## src/rtl/d_mem_responder_pkg.sv

```systemverilog
// Shared types and constants for the data-memory responder and its word array.
package d_mem_responder_pkg;

    typedef enum logic [1:0] {
        ST_IDLE = 2'b00,
        ST_WAIT = 2'b01,
        ST_RESP = 2'b10
    } state_t;

    localparam int          WORD_BYTES = 4;
    localparam logic [31:0] ZERO_DATA  = 32'h0;

endpackage

```

## src/rtl/d_mem_array.sv

```systemverilog
// Word-wide storage with synchronous write and registered (synchronous) read.
module d_mem_array #(
    parameter int DEPTH = 64,
    parameter int IDX_W = 6
) (
    input  logic             clock,
    input  logic             wr_en,
    input  logic             rd_en,
    input  logic [IDX_W-1:0] idx,
    input  logic [31:0]      wdata,
    output logic [31:0]      rdata
);

    logic [31:0] mem [DEPTH];

    // Contents are deliberately not reset; rdata only changes on a read strobe.
    always_ff @(posedge clock) begin
        if (wr_en) mem[idx] <= wdata;
        if (rd_en) rdata <= mem[idx];
    end

endmodule

```

## src/rtl/d_mem_responder.sv

```systemverilog
// Multi-cycle data-memory responder: one outstanding word request, fixed wait states,
// read data or write acknowledgement returned over a held response channel.
module d_mem_responder
    import d_mem_responder_pkg::*;
#(
    parameter int DEPTH       = 64,
    parameter int WAIT_STATES = 2
) (
    input  logic        clock,
    input  logic        reset,
    input  logic        req_valid,
    input  logic        req_write,
    input  logic [31:0] req_addr,
    input  logic [31:0] req_wdata,
    output logic        req_ready,
    output logic        resp_valid,
    input  logic        resp_ready,
    output logic [31:0] resp_rdata,
    output logic        resp_error,
    output logic [1:0]  fsm_state
);

    // Handshakes: a request transfers on an edge where req_valid && req_ready; a
    // response transfers on an edge where resp_valid && resp_ready. Both sides hold
    // their payload stable while valid is high and the transfer has not happened.

    localparam int                  OFS_W     = $clog2(WORD_BYTES);
    localparam int                  IDX_W     = (DEPTH > 1) ? $clog2(DEPTH) : 1;
    localparam logic [3:0]          WAIT_LOAD = 4'(WAIT_STATES);
    localparam logic [31-OFS_W:0]   DEPTH_W   = (32 - OFS_W)'(DEPTH);

    generate
        if (WAIT_STATES < 0 || WAIT_STATES > 15) begin : g_bad_wait_states
            $error("d_mem_responder: WAIT_STATES must be in 0..15");
        end
    endgenerate

    state_t      state, state_next;
    logic [3:0]  count;
    logic        cap_write;
    logic [31:0] cap_addr, cap_wdata;
    logic        err_q, rd_sel;
    logic        addr_err, entry;
    logic [31:0] arr_rdata;

    assign addr_err = (cap_addr[OFS_W-1:0] != '0) || (cap_addr[31:OFS_W] >= DEPTH_W);
    // The counter is loaded with WAIT_STATES so the memory access lands on edge
    // N+WAIT_STATES+1 after acceptance at edge N, for every legal setting including 0.
    assign entry    = (state == ST_WAIT) && (count == 4'd0);

    always_ff @(posedge clock or posedge reset) begin
        if (reset) state <= ST_IDLE;
        else       state <= state_next;
    end

    always_comb begin
        state_next = state;
        case (state)
            ST_IDLE: if (req_valid)        state_next = ST_WAIT;
            ST_WAIT: if (count == 4'd0)    state_next = ST_RESP;
            ST_RESP: if (resp_ready)       state_next = ST_IDLE;
            default:                       state_next = ST_IDLE;
        endcase
    end

    always_comb begin
        req_ready  = (state == ST_IDLE);
        resp_valid = (state == ST_RESP);
        resp_error = err_q;
        resp_rdata = rd_sel ? arr_rdata : ZERO_DATA;
        fsm_state  = state;
    end

    always_ff @(posedge clock or posedge reset) begin
        if (reset) begin
            count     <= 4'd0;
            cap_write <= 1'b0;
            cap_addr  <= ZERO_DATA;
            cap_wdata <= ZERO_DATA;
            err_q     <= 1'b0;
            rd_sel    <= 1'b0;
        end else begin
            if (state == ST_IDLE && req_valid) begin
                cap_write <= req_write;
                cap_addr  <= req_addr;
                cap_wdata <= req_wdata;
                count     <= WAIT_LOAD;
            end else if (state == ST_WAIT && count != 4'd0) begin
                count <= count - 4'd1;
            end

            if (entry) begin
                err_q  <= addr_err;
                rd_sel <= !cap_write && !addr_err;
            end else if (state == ST_RESP && resp_ready) begin
                err_q  <= 1'b0;
                rd_sel <= 1'b0;
            end
        end
    end

    // Writes commit only on the entry edge, so a reset during WAIT drops them.
    d_mem_array #(
        .DEPTH (DEPTH),
        .IDX_W (IDX_W)
    ) u_array (
        .clock (clock),
        .wr_en (entry && cap_write && !addr_err),
        .rd_en (entry && !cap_write && !addr_err),
        .idx   (cap_addr[IDX_W+OFS_W-1:OFS_W]),
        .wdata (cap_wdata),
        .rdata (arr_rdata)
    );

endmodule

```

## config.mk

```make
export PLATFORM = asap7
export DESIGN_NAME = d_mem_responder
export DESIGN_NICKNAME = d
export VERILOG_FILES = /design/src/rtl/d_mem_responder_pkg.sv /design/src/rtl/d_mem_array.sv /design/src/rtl/d_mem_responder.sv
export SDC_FILE = /design/constraint.sdc
export NUM_CORES = 2
export LEC_CHECK = 0
export ABC_AREA = 1
export BUFFER_PORTS_ARGS = -buffer_cell BUFx4_ASAP7_75t_R
export CORE_ASPECT_RATIO = 1.75
export CORE_UTILIZATION = 44
export CORNER = BC
export CTS_BUF_LIST = BUFx8_ASAP7_75t_R BUFx16f_ASAP7_75t_R
export DETAILED_ROUTE_END_ITERATION = 7
export MAX_ROUTING_LAYER = M5
export PLACE_DENSITY = 0.7
export SLEW_MARGIN = 5
export SYNTH_ARGS = -nofsm -noshare
export SYNTH_HDL_FRONTEND = slang
export SYNTH_HIERARCHICAL = 1
export SYNTH_MINIMUM_KEEP_SIZE = 0
export SYNTH_SLANG_ARGS = --single-unit
```

## constraint.sdc

```tcl
# times in ps, capacitances in fF
create_clock -name clock -period 440 [get_ports clock]
set_clock_uncertainty 10 [all_clocks]
set_input_delay 44 -clock clock [delete_from_list [all_inputs] [get_ports clock]]
set_output_delay 44 -clock clock [all_outputs]
set_load 10 [all_outputs]
```

# After elaboration in Yosys (flattened, before gate mapping)
# Memory sizes are Yosys's and may differ from the RTL's. A register that Yosys moved wholly into a read port is not among the register bits.
# Index checks and enable logic that the tools add are counted.
# Widths: inputs -> output; s select.
[classes]
n_addsub = 1
order_cmp = 1
n_eq_ne = 5
n_mux = 12
reduce_logical = 19
[op_table]
columns = ["cell", "n"]
rows = [
  ["$mux 32", 1],
  ["$ge 30x7->1 const B", 1],
  ["$logic_and 1x1->1", 9],
  ["$mux 4", 2],
  ["$mux 2", 3],
  ["$pmux 2 s3", 1],
  ["$reduce_bool 2->1", 3],
  ["$mux 1", 5],
  ["$logic_not 4->1", 1],
  ["$ne 2x2->1 const B", 2],
  ["$reduce_bool 4->1", 1],
  ["$sub 4x1->4 const B", 1],
  ["$reduce_and 3->1", 1],
  ["$eq 2x1->1 const B", 1],
  ["$eq 2x2->1 const B", 1],
  ["$logic_not 1->1", 2],
  ["$logic_not 2->1", 1],
  ["$ne 2x1->1 const B", 1],
  ["$logic_or 1x1->1", 1],
]
[word_totals]
ff_bits = 73
ram_bits = 2048
input_bits = 69
wordCells = 46
mem_count = 1
[mem_list]
columns = ["name", "words", "width", "read_ports", "rd_clocked_by_memory_dff", "wr", "line_no", "source"]
rows = [
  ["u_array.mem", 64, 32, 1, 1, 1, "d_mem_array.sv:14", "logic [31:0] mem [DEPTH];"],
]

# Longest topological paths before layout
[depth]
depth_word = 6
mapped_depth = 13
depth_no_buf = 10

# By module
# Netlist, hierarchy kept.
[modules_own_cells]
columns = ["mod", "n_inst", "cells_per_inst", "area_per_inst_um2", "seq_area_each_um2"]
rows = [
  ["d_mem_array", 1, 11724, 1512.296, 606.528],
  ["d_mem_responder", 1, 365, 51.555, 27.673],
]

# Worst setup path after synthesis
# No wires, ideal clock.
[synth_path]
path_type = "reg-to-reg"
from = "register state[0], in the netlist fsm_state[0]"
to = "memory u_array.mem[38][1]"
setup_time_ps = 15.1
t_arrival_ps = 287.0
required_time_ps = 414.9
slack_ps = 128.0
stages_incl_launch_ff = 14
synth_period_minus_slack_ps = 312.0
cell_sequence = "DFFASRHQNx1 INVx3 NAND2x1 INVx1 AND3x2 NAND2x1 NOR2x1 BUFx2 AND3x1 BUFx5 NAND2x2 BUFx2 NAND2x1 OA21x2"
[synth_between]
elab_chain_cells = 6
[synth_lines]
columns = ["item", "line_no", "source"]
rows = [
  ["start, declared", "d_mem_responder.sv:38", "state_t state, state_next;"],
  ["start signal, assigned", "d_mem_responder.sv:53", "else state <= state_next;"],
  ["$eq 2x1->1", "d_mem_responder.sv:49", "assign entry = (state == ST_WAIT) && (count == 4'd0);"],
  ["$logic_and 1x1->1", "d_mem_responder.sv:49", ""],
  ["$logic_and 1x1->1 (2 in series)", "d_mem_responder.sv:108", ".wr_en (entry && cap_write && !addr_err),"],
  ["$mux 1", "d_mem_array.sv:18", "if (wr_en) mem[idx] <= wdata;"],
  ["$mux 1 (not written as such)", "d_mem_array.sv:18", ""],
  ["end, declared", "d_mem_array.sv:14", ""],
]
# Every way passes these cells.

# Worst setup path in the final report
[layout_path]
from = "register state[0], in the netlist fsm_state[0]"
to = "memory u_array.mem[3][22]"
# Same word-level chain as after synthesis.

==> impl_metrics.json <==
{
  "grt.m3_usage_pct": 28.48,
  "m4_usage_pct": 1.199,
  "syn_to_final_growth_pct": 5.244,
  "die-area_um2": 3806,
  "ir_drop_mv": 8.899,
  "initial_utilization_pct": 44.20,
  "dieHeight_um": 80.87,
  "clock_path_buffers": 3,
  "min_to": "count[1]$_DFFE_PP0P_",
  "synth_flop_cell": "DFFHQNx1",
  "grt_usage_pct": 15.14,
  "synth_area_leaders": "DFFHQNx1 39%, NAND2x1 12%, NOR2x1 12%, OA21x2 12%, OAI21x1 8.1%",
  "cts_resized": 0,
  "dr_total_vias": 102717,
  "fin_tns_setup_ps": 0,
  "crit_arrival_ps": 490,
  "grt-ovfl-total": 0,
  "place_congestion": 0.6480,
  "cellLeakagePower_uw": 1.125,
  "tightest_slew_ps": 292.6,
  "r2r-start": "fsm_state[0]$_DFFE_PP0P_",
  "port_buffers": 105,
  "power_density_nw_per_um2": 15800,
  "drv_slew": 0,
  "pre_cts_slack_ps": 29.88,
  "synth_comb_area_leader": "compound AO/OA/AOI/OAI gates",
  "min_from": "count[1]$_DFFE_PP0P_",
  "synth_adder_area_share_pct": 0,
  "grt_pass1_wl_um": 55800,
  "drc": 0,
  "worstRegToRegCells": 12,
  "synth_top_area_share_pct": 38.78,
  "drt-vias-per-instance": 7.825,
  "dp_hpwl_um": 25950,
  "grt_pass1_vias": 95576,
  "cts_buffers": 97,
  "period_minus_slack_ps": 422.6,
  "synth-seq-cells": 2153,
  "yosysMostFrequentCell": "NAND2x1",
  "clk_latency_ps": 96,
  "ys_types": 32,
  "gr-usage-m2_pct": 24.14,
  "run_status": "completed",
  "clk_pin_slew_ps": 15,
  "grt_max_degree": 65,
  "r2r_slack_ps": 17,
  "yosysTopAreaCell": "DFFHQNx1",
  "crit_type": "flop to flop",
  "drt_pre_antenna_iters": 4,
  "reg2reg_to": "u_array/mem[3][22]$_DFFE_PP_",
  "fin_nets": 12387,
  "yosysWarnings": 33,
  "yosys-top-cells-count": "2184 x NAND2x1, 2137 x NOR2x1, 2080 x DFFHQNx1, 1789 x OA21x2, 1084 x OAI21x1",
  "clockRootBuffer": "BUFx16f",
  "synth_compound_area_share_pct": 26.75,
  "finalHoldViolations": 0,
  "die_x_um": 47.07,
  "min_path_cells": 1,
  "min_period_over_period_pct": 96.05,
  "finalInstanceArea_um2": 1646,
  "finalSetupViolations": 0,
  "utilization_pct": 46.51,
  "endpoint_kind": "flop",
  "postSynthCellCount": 12089,
  "ys_seq_area_share_pct": 40.55,
  "synthArstFlopShare_pct": 3.391,
  "io_pins": 106,
  "post_drt_wl_per_cell_um": 2.870,
  "worstPathRequired_ps": 507,
  "drv_cap": 0,
  "diodes": 0,
  "drt_wl_total_um": 37670,
  "relSlewSlack_pct": 8.564,
  "fmax_mhz": 2366,
  "grt_setup_unrepaired": "false",
  "drt_iter0_markers": 1455,
  "synth_simple_gate_area_share_pct": 26.10,
  "drive_gt1_share_pct": 25.82,
  "cts_tree": "done",
  "syn-cell-area_um2": 1564,
  "antenna_left": 0,
  "setup_ws_ps": 17.38,
  "cts_sinks": 2153,
  "syn_avg_cell_area_um2": 0.1294,
  "startpoint_type": "flop",
  "min_path_type": "flop to flop",
  "core_um2": 3538,
  "synth-xor-area-share_pct": 0,
  "path_max_fanout": 16,
  "dpl_cell_area_um2": 1569,
  "busiest_layer": "M3",
  "num_rows": 291,
  "htree_num_levels": 3
}
## cell usage in the layout, fill, tap and decap left out, drive strengths merged
master and instances:
AND2 48, AND3 53, AND4 1, AO21 521, AOI21 540, AOI211 2, BUF 1235, CKINVDC 4
DFFASRHQN 73, DFFHQN 2080, INV 434, NAND2 2251, NAND3 37, NOR2 2138, NOR3 33, OA21 1789
OAI21 1084, OAI22 3, TIEHI 73
## per-stage QoR
step | instances | hold slack [ps] | power (uW)
floorplan | 12161 | 29.21 | 18430
global placement | 12471 | 30.41 | 20570
detailed placement | 12471 | 31.32 | 20640
CTS | 13127 | 0.1026 | 25820
global route | 13127 | 23.86 | 26680
finish | 13127 | 31.54 | 26010
## state kept, by name, indices dropped and copies added, names as in the netlist
| signal | count |
|---|---|
| u_array/mem | 2048 |
| cap_addr | 32 |
| cap_wdata | 32 |
| u_array/rdata | 32 |
| count | 4 |
| fsm_state | 2 |
| cap_write | 1 |
| rd_sel | 1 |
| resp_error | 1 |
## area by class of cell
type	instances	area, um2
clock inverters	54	4.418
inverters	384	17.66
flip-flops and latches	2153	634.2
well taps	728	21.23
repair buffers	1109	100.8
clock buffers	126	37.79
fillers	16784	1893
tie cells	73	3.193
multi-input cells	8500	826.6
## worst max-delay path by stage
stage | startpoint | endpoint | slack [ps] | depth (start not counted)
floorplan | fsm_state[0]$_DFFE_PP0P_ | u_array/mem[38][1]$_DFFE_PP_ | 128 | 13
global placement | fsm_state[0]$_DFFE_PP0P_ | u_array/mem[3][2]$_DFFE_PP_ | 34 | 12
detailed placement | fsm_state[0]$_DFFE_PP0P_ | u_array/mem[3][22]$_DFFE_PP_ | 30 | 12
CTS | fsm_state[0]$_DFFE_PP0P_ | u_array/mem[11][9]$_DFFE_PP_ | 11 | 12
global route | fsm_state[0]$_DFFE_PP0P_ | u_array/mem[11][19]$_DFFE_PP_ | 8 | 12
finish | fsm_state[0]$_DFFE_PP0P_ | u_array/mem[3][22]$_DFFE_PP_ | 17 | 12
## power by group
part / internal [uW] / switching, uW
Combinational: 4100 / 9210
Sequential: 7500 / 78.0
Clock: 2490 / 2640
Total: 14100 / 11900
## critical path, cell delays in order, from the launching register on
cell         delay, ps
DFFASRHQNx1         53
INVx3               12
NAND2x1             13
INVx1               19
AND3x2              30
NAND2x1              9
NOR2x1              30
BUFx3               26
AND3x1              59
NAND2x2             46
BUFx3               40
NAND2x1             14
OA21x2              17
## layer usage
metal | wire (um) | up-vias | share of wire [%]
M1 | - | 39364 | -
M2 | 13100 | 58543 | 35
M3 | 21580 | 4434 | 57
M4 | 2263 | 376 | 6.0
M5 | 722 | 0 | 1.9
M6 | 0 | 0 | 0
M7 | 0 | - | 0
## timing repair
action	4_1_cts	5_1_grt
setup buffers	0	0
endpoints found under the setup margin	0	0
hold buffers	476	0
endpoints found under the hold margin	144	0
## kinds of logic after synthesis
family	count (synthesis)
buf+inv	1435
flops	2153
simple gates	4561
compound gates	3939
other cells	1
Power figures use the tool's default switching activity.
